--- config.mk ---
export PLATFORM = ihp-sg13g2
export DESIGN_NAME = logic_op_issue
export DESIGN_NICKNAME = d
export VERILOG_FILES = /design/src/rtl/logic_op_issue.sv
export SDC_FILE = /design/constraint.sdc
export NUM_CORES = 1
export LEC_CHECK = 0
export BUFFER_PORTS_ARGS = -buffer_cell sg13g2_buf_2
export CELL_PAD_IN_SITES_DETAIL_PLACEMENT = 0
export CELL_PAD_IN_SITES_GLOBAL_PLACEMENT = 1
export CORE_MARGIN = 20
export CORE_UTILIZATION = 25
export DETAILED_ROUTE_END_ITERATION = 8
export PLACE_DENSITY = 0.54
export SYNTH_ARGS = -nofsm -noshare
export SYNTH_HDL_FRONTEND = slang
export SYNTH_SLANG_ARGS = --single-unit
--- constraint.sdc ---
create_clock -name clk -period 2.4 [get_ports clk]
set_clock_uncertainty 0.05 [all_clocks]
set_input_delay 0.24 -clock clk [delete_from_list [all_inputs] [get_ports clk]]
set_output_delay 0.24 -clock clk [all_outputs]
set_load 0.05 [all_outputs]
--- src/rtl/logic_op_issue.sv ---
// Issue/execute stage: buffers {opcode, A, B} requests in a small FIFO and
// registers the bitwise result of the head entry under a valid/ready handshake.
module logic_op_issue #(
    parameter int K     = 8,
    parameter int DEPTH = 4,
    parameter int CW    = 3
) (
    input  logic          clk,
    input  logic          rst,
    input  logic          in_valid,
    output logic          in_ready,
    input  logic [2:0]    in_op,
    input  logic [K-1:0]  in_a,
    input  logic [K-1:0]  in_b,
    output logic          out_valid,
    input  logic          out_ready,
    output logic [K-1:0]  out_result,
    output logic          out_err,
    output logic [CW-1:0] fifo_count,
    output logic [7:0]    err_cnt
);

    localparam int AW = $clog2(DEPTH);

    typedef enum logic [2:0] {
        OP_AND  = 3'b000,
        OP_OR   = 3'b001,
        OP_XOR  = 3'b010,
        OP_PASS = 3'b011
    } op_e;

    typedef struct packed {
        logic [2:0]   op;
        logic [K-1:0] a;
        logic [K-1:0] b;
    } req_t;

    req_t          mem_q [DEPTH];
    logic [AW-1:0] wr_ptr_q, wr_ptr_d;
    logic [AW-1:0] rd_ptr_q, rd_ptr_d;
    logic [CW-1:0] count_q, count_d;
    logic          out_valid_q, out_valid_d;
    logic [K-1:0]  out_result_q, out_result_d;
    logic          out_err_q, out_err_d;
    logic [7:0]    err_cnt_q, err_cnt_d;

    logic          push;
    logic          issue;
    req_t          head;
    req_t          wr_entry;
    logic [K-1:0]  op_result;

    // in_ready depends only on the registered count, never on out_ready.
    assign in_ready = (count_q != CW'(DEPTH));
    assign push     = in_valid && in_ready;
    assign issue    = (count_q != '0) && (!out_valid_q || out_ready);
    assign head     = mem_q[rd_ptr_q];
    assign wr_entry = '{op: in_op, a: in_a, b: in_b};

    always_comb begin
        // NOTE: every signal written here gets a default first, otherwise an
        // unassigned path would infer a latch.
        op_result = '0;
        case (head.op)
            OP_AND:  op_result = head.a & head.b;
            OP_OR:   op_result = head.a | head.b;
            OP_XOR:  op_result = head.a ^ head.b;
            OP_PASS: op_result = head.a;
            default: op_result = '0;
        endcase
    end

    always_comb begin
        wr_ptr_d     = wr_ptr_q;
        rd_ptr_d     = rd_ptr_q;
        count_d      = count_q + CW'(push) - CW'(issue);
        out_valid_d  = out_valid_q;
        out_result_d = out_result_q;
        out_err_d    = out_err_q;
        err_cnt_d    = err_cnt_q;

        if (push) begin
            wr_ptr_d = wr_ptr_q + AW'(1);
        end

        if (issue) begin
            rd_ptr_d     = rd_ptr_q + AW'(1);
            out_valid_d  = 1'b1;
            out_result_d = op_result;
            out_err_d    = head.op[2];
            if (head.op[2] && (err_cnt_q != 8'hFF)) begin
                err_cnt_d = err_cnt_q + 8'd1;
            end
        end else if (out_ready) begin
            // Result consumed with nothing queued behind it; data is held.
            out_valid_d = 1'b0;
        end
    end

    // NOTE: sequential state uses non-blocking assignments so every flop
    // samples the pre-edge values regardless of statement order.
    always_ff @(posedge clk) begin
        if (rst) begin
            wr_ptr_q     <= '0;
            rd_ptr_q     <= '0;
            count_q      <= '0;
            out_valid_q  <= 1'b0;
            out_result_q <= '0;
            out_err_q    <= 1'b0;
            err_cnt_q    <= '0;
        end else begin
            wr_ptr_q     <= wr_ptr_d;
            rd_ptr_q     <= rd_ptr_d;
            count_q      <= count_d;
            out_valid_q  <= out_valid_d;
            out_result_q <= out_result_d;
            out_err_q    <= out_err_d;
            err_cnt_q    <= err_cnt_d;
        end
    end

    // NOTE: the storage array is deliberately not reset; the pointers and
    // count guarantee no entry is read before it has been written.
    always_ff @(posedge clk) begin
        if (push) begin
            mem_q[wr_ptr_q] <= wr_entry;
        end
    end

    assign out_valid  = out_valid_q;
    assign out_result = out_result_q;
    assign out_err    = out_err_q;
    assign fifo_count = count_q;
    assign err_cnt    = err_cnt_q;

endmodule
==> key figures, run 1 <==
Worst setup path
  – Worst Setup End Kind: register
  – Worst path depth: 5
  – Setup Crit Path Kind: reg2reg
  – Worst path max stage delay: about 0.50 ns
  – Crit path buf inv count: 1
  – CP Max Fanout: 8
  – Slowest CP cell: nand3b_1
  – Critical Path RT: 2.53 ns
  – Cells on worst reg2reg path: 5
  – Family with the most delay on the worst path: simple AND/OR/NAND/NOR gates
  – Crit path DAT: 1.69 ns
  – Critical path startpoint category: register
  – Worst path cell trace: nor2_2 > a21oi_2 > nand3b_1 > buf_1 > mux2_1

Yosys
  – Top post-synthesis cells by area: dfrbpq_1, mux2_1, mux4_1
  – Most area-hungry cell type in the Yosys netlist: dfrbpq_1
  – Synthesized area per cell: 25.4 µm²
  – Main combinational cell family by area after synthesis: multiplexers
  – Post-synth top cells: dfrbpq_1, mux2_1, nand2_1
  – Area fraction in compound gates after synthesis: 0.0459
  – Multiplexer area fraction after synthesis: 0.240
  – Post-synth top flop: dfrbpq_1
  – Mapped cell area: 0.00885 mm²
  – Simple-Gate Fraction of Synth Area: 0.0674
  – Synth cell types: 33
  – Part of the Yosys area used for sequential elements: 0.570
  – Xor/xnor share of the synthesized area: 0.0295
  – Top-count cell post-synth: dfrbpq_1
  – Seq cells post-synth: approximately 100
  – Synthesized instance count: 348
  – Synth top area share: 0.570
  – Synth warn: 1

Clocking
  – CTS clk-pin slew, worst paths: about 0.030 ns
  – Clock buffer depth: 2
  – Clock root buffer: buf_8
  – Cts repair resizes: 0
  – # clock sinks: 103
  – Cts bufs inserted: 17
  – CTS tree: built
  – Post-CTS setup buffers: 0
  – H-Tree Depth: 4
  – Worst skew pair latency: 0.30 ns
  – Hold Buf Count CTS: 0

Detailed routing
  – DR pass1 iterations: 4
  – Final ANT Viol Nets: 0
  – WL/cell: 30.0 µm
  – Vias per cell: 5.70
  – # DRC: 0
  – Via count: about 3k
  – DRT Wirelength: 15400 µm
  – Detailed Route Iter0 Violations: 81

Die
  – Die Span Y: between 200 and 250 µm
  – Row count: 49
  – Chip width: 228 µm
  – Tap cells: 0
  – Core area: 0.0348 mm²
  – I/O pin cnt: 45
  – Die area: 0.0521 mm²
  – Initial Util: 0.255

Power and ir drop
  – Clock share of power: 0.267
  – Pwr/cell area: between 500 and 600 mW/mm²
  – Flop pwr share: 0.532
  – Power consumption: 0.00573 W
  – Leakage: 1580 nW
  – Switch Pwr: 0.00128 W
  – Peak supply drop: roughly 3000 µV
  – Switching share of power: 0.223
  – Logic pwr share: 0.201
  – Internal: 0.00445 W

STA
  – Setup TNS: 0 ns
  – Post-layout min period: 1.55 ns
  – Max-fanout violation count: 1
  – Slew @ Worst Pin: between 0.5 and 0.6 ns
  – Fmax: 643 MHz
  – Max-Slew Margin vs Limit: 0.783
  – Final Slew Violations: 0
  – Unrepaired setup endpoints after global routing: false
  – Final setup fails: 0
  – Fin. Hold Viols: 0
  – Period utilization: 0.648

Status
  – Failing checks: max-fanout violations
  – Outcome: finished, violations left

Place
  – Port bufs: 44
  – Post-DP HPWL: about 12000 µm
  – GPL Wtd Cong: 0.475

Global route
  – Gr ovfl total: 0
  – Initial antenna violation count: 0
  – Largest net degree at the start of global routing: 17
  – Number of global-route vias before repair: 3264
  – First-pass GRT wire length: 23600 µm
  – Tot GR Track Use: 0.0416

Finish
  – Final nets: 531
  – Share of cells above drive strength 1: 0.148
  – Area growth syn-to-layout: 19.4%
  – Fin util: 0.304
  – ANT cells: 0

Flow run
  – Max cap viols: 0

Min path
  – Worst hold stages: 2
  – Worst Hold Class: in2reg
state kept, by name (all words and copies together), names as in the netlist, named ones only:
register,flops
rd_ptr_q,2
out_err,1
wr_ptr_q,2
mem_q,76
out_result,8
err_cnt,8
out_valid,1
fifo_count,3
routing by layer:
metal	vias to the layer above	GRT usage	wire, µm
Metal1	1603	-	-
Metal2	1328	0.0973	8250
Metal3	5	0.0717	7120
Metal4	0	0	66
Metal5	-	0	0
layout make-up:
class | instances | area [µm²]
flip-flops and latches | 103 | 5050
multi-input cells | 215 | 3390
fillers | 2234 | 24200
tie cells | 103 | 748
inverters | 3 | 16.3
clock inverters | 9 | 49.0
clock buffers | 17 | 749
repair buffers | 65 | 570
worst paths after layout:
path,to,from,slack [ns]
worst max register to register,mem_q[2][2],fifo_count[1],0.85
worst max-delay path,mem_q[2][2],fifo_count[1],0.85
worst min-delay path,wr_ptr_q[0],rst,0.09
worst min register to register,out_err,out_err,0.26
layout by cell type (no fill, tap or decap), types with 3 or more instances in the layout:
cell type | Yosys | layout
dfrbpq_1 | 103 | 103
tiehi | 1 | 103
mux2_1 | 77 | 77
buf_2 | 4 | 50
nand2_1 | 20 | 20
mux4_1 | 19 | 19
a221oi_1 | 16 | 16
buf_16 | 1 | 16
a21oi_1 | 15 | 15
nor2_1 | 14 | 14
xor2_1 | 14 | 14
buf_1 | 5 | 14
inv_1 | 3 | 12
nand3_1 | 7 | 7
xnor2_1 | 4 | 4
nor3_1 | 4 | 4
or3_1 | 3 | 3
nand2b_1 | 3 | 3
nand4_1 | 3 | 3
per-stage QoR:
stage / setup WS, ns / hold slack [ns] / std cells / cell area [µm²]
2_1_floorplan: 0.994 / 0.243 / 450 / 9590
3_3_place_gp: 0.800 / 0.247 / 489 / 9770
3_5_place_dp: 0.752 / 0.252 / 489 / 9770
4_1_cts: 0.784 / 0.0756 / 515 / 10600
5_1_grt: 0.703 / 0.0495 / 515 / 10600
6_report: 0.845 / 0.0901 / 515 / 10600
power by group through the flow:
stage / Combinational [W] / Clock, W / Sequential [W]
after detailed placement: 0.00116 / 0 / 0.00308
after floorplan: 0.000898 / 0 / 0.00311
after CTS: 0.00117 / 0.00157 / 0.00306
final: 0.00115 / 0.00153 / 0.00305
after global routing: 0.00126 / 0.00163 / 0.00309
after global placement: 0.00115 / 0 / 0.00307
cell families (layout without fill, tap and decap cells):
logic type / Yosys count / after routing
compound gates: 34 / 34
xor+xnor: 18 / 18
mux: 96 / 96
other cells: 1 / 103
simple gates: 67 / 67
buf+inv: 29 / 94
flops: 103 / 103
(Power assumes the default switching activity.)
==> inputs of run 2 (changes only) <==
Clock period 2.4 ns to 1.5 ns, I/O delays scaled along.
==> run 2 against run 1 <==
The flow still finishes with violations (max-fanout violations); sequential share of layout area fell by 1.3 points; largest cell class unchanged; sequential power rose by 59%; critical path depth increased by 1; flip-flop and latch count stayed put; worst hold slack lost 0.072 ns; cell count up 4.1%; global-route usage increased by 0.090 points; die area is the same; worst setup slack got worse by 0.66 ns; clock power grew 60%; combinational power is 66% higher.
==> key figures, run 2 (synthesis gave the netlist of run 1 again) <==
Worst setup path
  – Critical Path RT: ~1.6 ns
  – Worst path max stage delay: between 0.2 and 0.3 ns
  – Worst Setup End Kind: register
  – CP Max Fanout: 8
  – Crit path DAT: 1.42 ns
  – Crit-path most repeated cell: buf_4
  – Setup Crit Path Kind: reg2reg
  – Worst path cell trace: buf_4 > buf_4 > mux4_1 > nand2_1 > xor2_1 > a221oi_1
  – Critical path startpoint category: register
  – Slowest CP cell: mux4_1

Global route
  – First-pass GRT wire length: 24300 µm
  – Initial antenna violation count: 0
  – Number of global-route vias before repair: approximately 3.4k
  – Gr ovfl total: 0
  – Tot GR Track Use: 0.0425
  – Largest net degree at the start of global routing: 17

Power and ir drop
  – Peak supply drop: 7520 µV
  – Power consumption: 0.00921 W
  – Leakage: 1560 nW
  – Pwr/cell area: 848 mW/mm²

Finish
  – Final nets: around 550
  – Largest register FFs: 76
  – Area growth syn-to-layout: 22.7%
  – Register with the most flip-flops: mem_q
  – Fin util: 0.312
  – Share of cells above drive strength 1: 0.157
  – ANT cells: 0
  – Most frequent cells in the layout: dfrbpq_1, tiehi, mux2_1, buf_2, nand2_1

Detailed routing
  – DRT Wirelength: 15600 µm
  – DR pass1 iterations: 4
  – Vias per cell: 5.68
  – WL/cell: 29.0 µm
  – Via count: 3043
  – Final ANT Viol Nets: 0
  – Detailed Route Iter0 Violations: 119
  – # DRC: 0

Die
  – Chip width: 228 µm
  – I/O pin cnt: 45
  – Die Span Y: 228 µm
  – Core area: 0.0348 mm²
  – Tap cells: 0
  – Initial Util: 0.255
  – Row count: 49
  – Die area: 0.0521 mm²

Clocking
  – Clock buffer depth: 2
  – H-Tree Depth: 4
  – CTS clk-pin slew, worst paths: 0.03 ns
  – Clock root buffer: buf_8
  – Post-CTS setup buffers: 0
  – CTS tree: built
  – Cts bufs inserted: 17
  – Worst skew pair latency: 0.30 ns
  – # clock sinks: 103

STA
  – Max-fanout violation count: 1
  – Setup TNS: 0 ns
  – Fin. Hold Viols: 0
  – Final setup fails: 0
  – Period utilization: 0.875
  – Slew @ Worst Pin: 0.303 ns
  – WHS: 0.0182 ns
  – Max-Slew Margin vs Limit: 0.879
  – Fmax: 762 MHz
  – Post-layout min period: 1.31 ns
  – Final Slew Violations: 0
  – Unrepaired setup endpoints after global routing: false

Flow run
  – Max cap viols: 0

Place
  – Port bufs: between 40 and 50
  – GPL Wtd Cong: 0.476
  – Post-DP HPWL: 11900 µm

Min path
  – Worst Hold Class: in2reg

Status
  – Outcome: finished, violations left
  – Failing checks: max-fanout violations
[run 2: area by class of cell]
| cell class | instances | area (µm²) |
|---|---|---|
| clock buffer | 17 | 749 |
| clock inverter | 9 | 49.0 |
| fill | 2247 | 23900 |
| inverter | 3 | 16.3 |
| multi-input combinational | 215 | 3390 |
| sequential | 103 | 5050 |
| tie | 103 | 748 |
| timing repair buffer | 86 | 867 |
[run 2: routing by layer]
metal / wire [µm] / up-vias / GRT usage
Metal5: 0 / - / 0
Metal4: 198 / 0 / 0.000339
Metal3: 7060 / 24 / 0.0694
Metal2: 8300 / 1380 / 0.104
Metal1: - / 1639 / -
[run 2: path summary, 6_finish.rpt]
check / from / endpoint / slack (ns) / cells after the start
max: register / out_result[2] / 0.19 / 6
min: in_b[5] / mem_q[0][5] / 0.02 / 2
max reg2reg: register / out_result[2] / 0.19 / 6
min reg2reg: err_cnt[7] / err_cnt[7] / 0.26 / 2
[run 2: worst max-delay path, delay by kind of cell, from the launching register on]
family          cells  cell delay, ns
compound gates      1            0.13
flops               1            0.21
simple gates        1            0.05
mux                 1            0.29
xor+xnor            1            0.06
buf+inv             2            0.38
[run 2: repair_timing]
action	CTS	global route
hold buffers	11	1
resized for setup	0	0
hold endpoints to repair	29	1
[run 2: report_power, final]
part           internal, W  switching [W]
sequential         0.00458       0.000275
combinational     0.000965       0.000940
clock              0.00161       0.000831
total              0.00716        0.00205
[run 2: through the flow]
stage | worst slack [ns] | area (µm²) | std cells
5_1_grt | 0.111 | 10900 | 536
2_1_floorplan | 0.0944 | 9590 | 450
3_3_place_gp | 0.227 | 9870 | 498
4_1_cts | 0.189 | 10800 | 535
3_5_place_dp | 0.194 | 9870 | 498
6_report | 0.188 | 10900 | 536
==> inputs of run 3 (changes only) <==
Settings changed: CORE_UTILIZATION 25 to 30, PLACE_DENSITY 0.54 to 0.63.
Clock period 1.5 ns to 1.14 ns, I/O delays scaled along.
==> run 3 against run 2 <==
The flow finishes with violations (max-fanout violations, negative setup slack); via count up 4.8%; clock power is 34% higher; combinational power up 65%; worst setup slack got worse by 0.22 ns; design area up 9.4%; first-iteration DRC count rose by 7.6%; cell count rose by 10%; power grew 39%; register-to-register slack lost 0.22 ns; highest routed layer unchanged.
==> key figures, run 3 (synthesis gave the netlist of run 1 again) <==
Die
  – I/O pin cnt: 45
  – Chip width: 212 µm
  – Initial Util: 0.311
  – Row count: between 40 and 50
  – Die Span Y: 212 µm
  – Tap cells: 0
  – Die area: 0.0448 mm²
  – Core area: 0.0285 mm²

Finish
  – Commonest non-fill, non-tap cell in the layout: tiehi
  – Largest register FFs: 76
  – Area growth syn-to-layout: 34.3%
  – ANT cells: 0
  – Final Cell Area: 0.0119 mm²
  – Share of cells above drive strength 1: 0.237
  – Most frequent cells in the layout: tiehi, dfrbpq_1, mux2_1, buf_2, buf_1
  – Final nets: 601
  – Register with the most flip-flops: mem_q
  – Non-Filler Instances: 591

STA
  – Unrepaired setup endpoints after global routing: true
  – Final setup fails: 8
  – Max-Slew Margin vs Limit: 0.919
  – Fin. Hold Viols: 0
  – Fmax: 853 MHz
  – Max-fanout violation count: 1
  – Final WS setup: -0.0324 ns
  – Slew @ Worst Pin: approximately 0.20 ns
  – Period utilization: 1.03
  – Final Slew Violations: 0
  – Post-layout min period: 1.17 ns

Detailed routing
  – # DRC: 0
  – Metal2 WL: 8560 µm
  – WL Metal4: roughly 84 µm
  – WL/cell: roughly 27 µm
  – Via count: approximately 3.2k
  – Final ANT Viol Nets: 0
  – Vias per cell: 5.40
  – DRT Wirelength: about 16000 µm
  – DR pass1 iterations: 4
  – Metal3 wire len: a little over 7000 µm
  – Detailed Route Iter0 Violations: roughly 130

Worst setup path
  – CP Max Fanout: 4
  – Critical path startpoint category: register
  – Family with the most delay on the worst path: simple AND/OR/NAND/NOR gates
  – Worst path max stage delay: 0.22 ns
  – Crit path buf inv count: 1
  – Worst Setup End Kind: register
  – Setup Crit Path Kind: reg2reg
  – Crit path DAT: 1.31 ns
  – Slowest CP cell: mux4_1
  – Critical Path RT: 1.27 ns
  – Worst path cell trace: mux4_1 > and3_2 > buf_1 > nand4_1 > xor2_1 > nor2_1

Clocking
  – Worst skew pair latency: 0.31 ns
  – Cts bufs inserted: 17
  – # clock sinks: 103
  – Clock buffer depth: 2
  – H-Tree Depth: 4
  – CTS tree: built
  – CTS clk-pin slew, worst paths: 0.03 ns
  – Clock root buffer: buf_8

Place
  – Placed cell area: 0.0103 mm²
  – GPL Wtd Cong: a little under 0.5
  – Post-DP HPWL: 11500 µm
  – Port bufs: 44
  – Placed insts: 512
  – Setup WS pre-CTS: -0.0384 ns

Min path
  – Worst Hold Class: in2reg

Power and ir drop
  – Peak supply drop: 29000 µV
  – Leakage: roughly 1100 nW
  – Pwr/cell area: between 1000 and 1500 mW/mm²

Flow run
  – Max cap viols: 0

Status
  – Outcome: finished, violations left
  – Failing checks: max-fanout violations, negative setup slack

Global route
  – Initial antenna violation count: 0
  – Gr ovfl total: 0
  – Largest net degree at the start of global routing: 17
  – Number of global-route vias before repair: 3453
  – First-pass GRT wire length: 23900 µm
  – Tot GR Track Use: 0.0483
## run 3: cell type report
| class | instances | area [µm²] |
|---|---|---|
| timing repair buffer | 135 | 1750 |
| fill | 1687 | 16600 |
| clock inverter | 9 | 49.0 |
| inverter | 3 | 16.3 |
| tie | 103 | 748 |
| multi-input combinational | 215 | 3470 |
| clock buffer | 23 | 793 |
| sequential | 103 | 5060 |
## run 3: path summary, 6_finish.rpt
check	from	end	slack, ns	cells after the start
worst max-delay path	register	err_cnt[5]	-0.03	6
worst max register to register	register	err_cnt[5]	-0.03	6
worst min-delay path	rst	err_cnt[0]	0.07	3
worst min register to register	err_cnt[7]	err_cnt[7]	0.26	2
## run 3: metal layers
layer | up-vias | track usage | part of all wire
Metal1 | 1752 | - | -
Metal2 | 1414 | 0.117 | 0.54
Metal3 | 23 | 0.0802 | 0.45
Metal4 | 0 | 0 | 0.0053
Metal5 | - | 0 | 0
## run 3: worst min-delay path: stages
cell and delay [ns]:
buf_2 0.07, buf_1 0.15, nor2_1 0.06
## run 3: where the power goes
part / internal (W) / switching [W]
clock: 0.00219 / 0.00110
combinational: 0.00174 / 0.00141
sequential: 0.00604 / 0.000365
total: 0.00997 / 0.00288
## run 3: timing repair
action                     4_1_cts  5_1_grt
pin swaps                       10       10
setup endpoints to repair       66       43
resized for setup               13       24
hold endpoints to repair        76        0
hold buffers                    19        0
setup buffers                   10       18
## run 3: stage by stage
step                hold slack [ns]  setup TNS (ns)  power [W]   util
finish                       0.0730          -0.139     0.0128  0.417
detailed placement            0.255          -0.263    0.00924  0.360
global placement              0.254          -0.266    0.00918  0.360
CTS                          0.0486         -0.0564     0.0128  0.406
global route                 0.0646           -1.49     0.0134  0.417
floorplan                     0.193           -2.32    0.00850      -
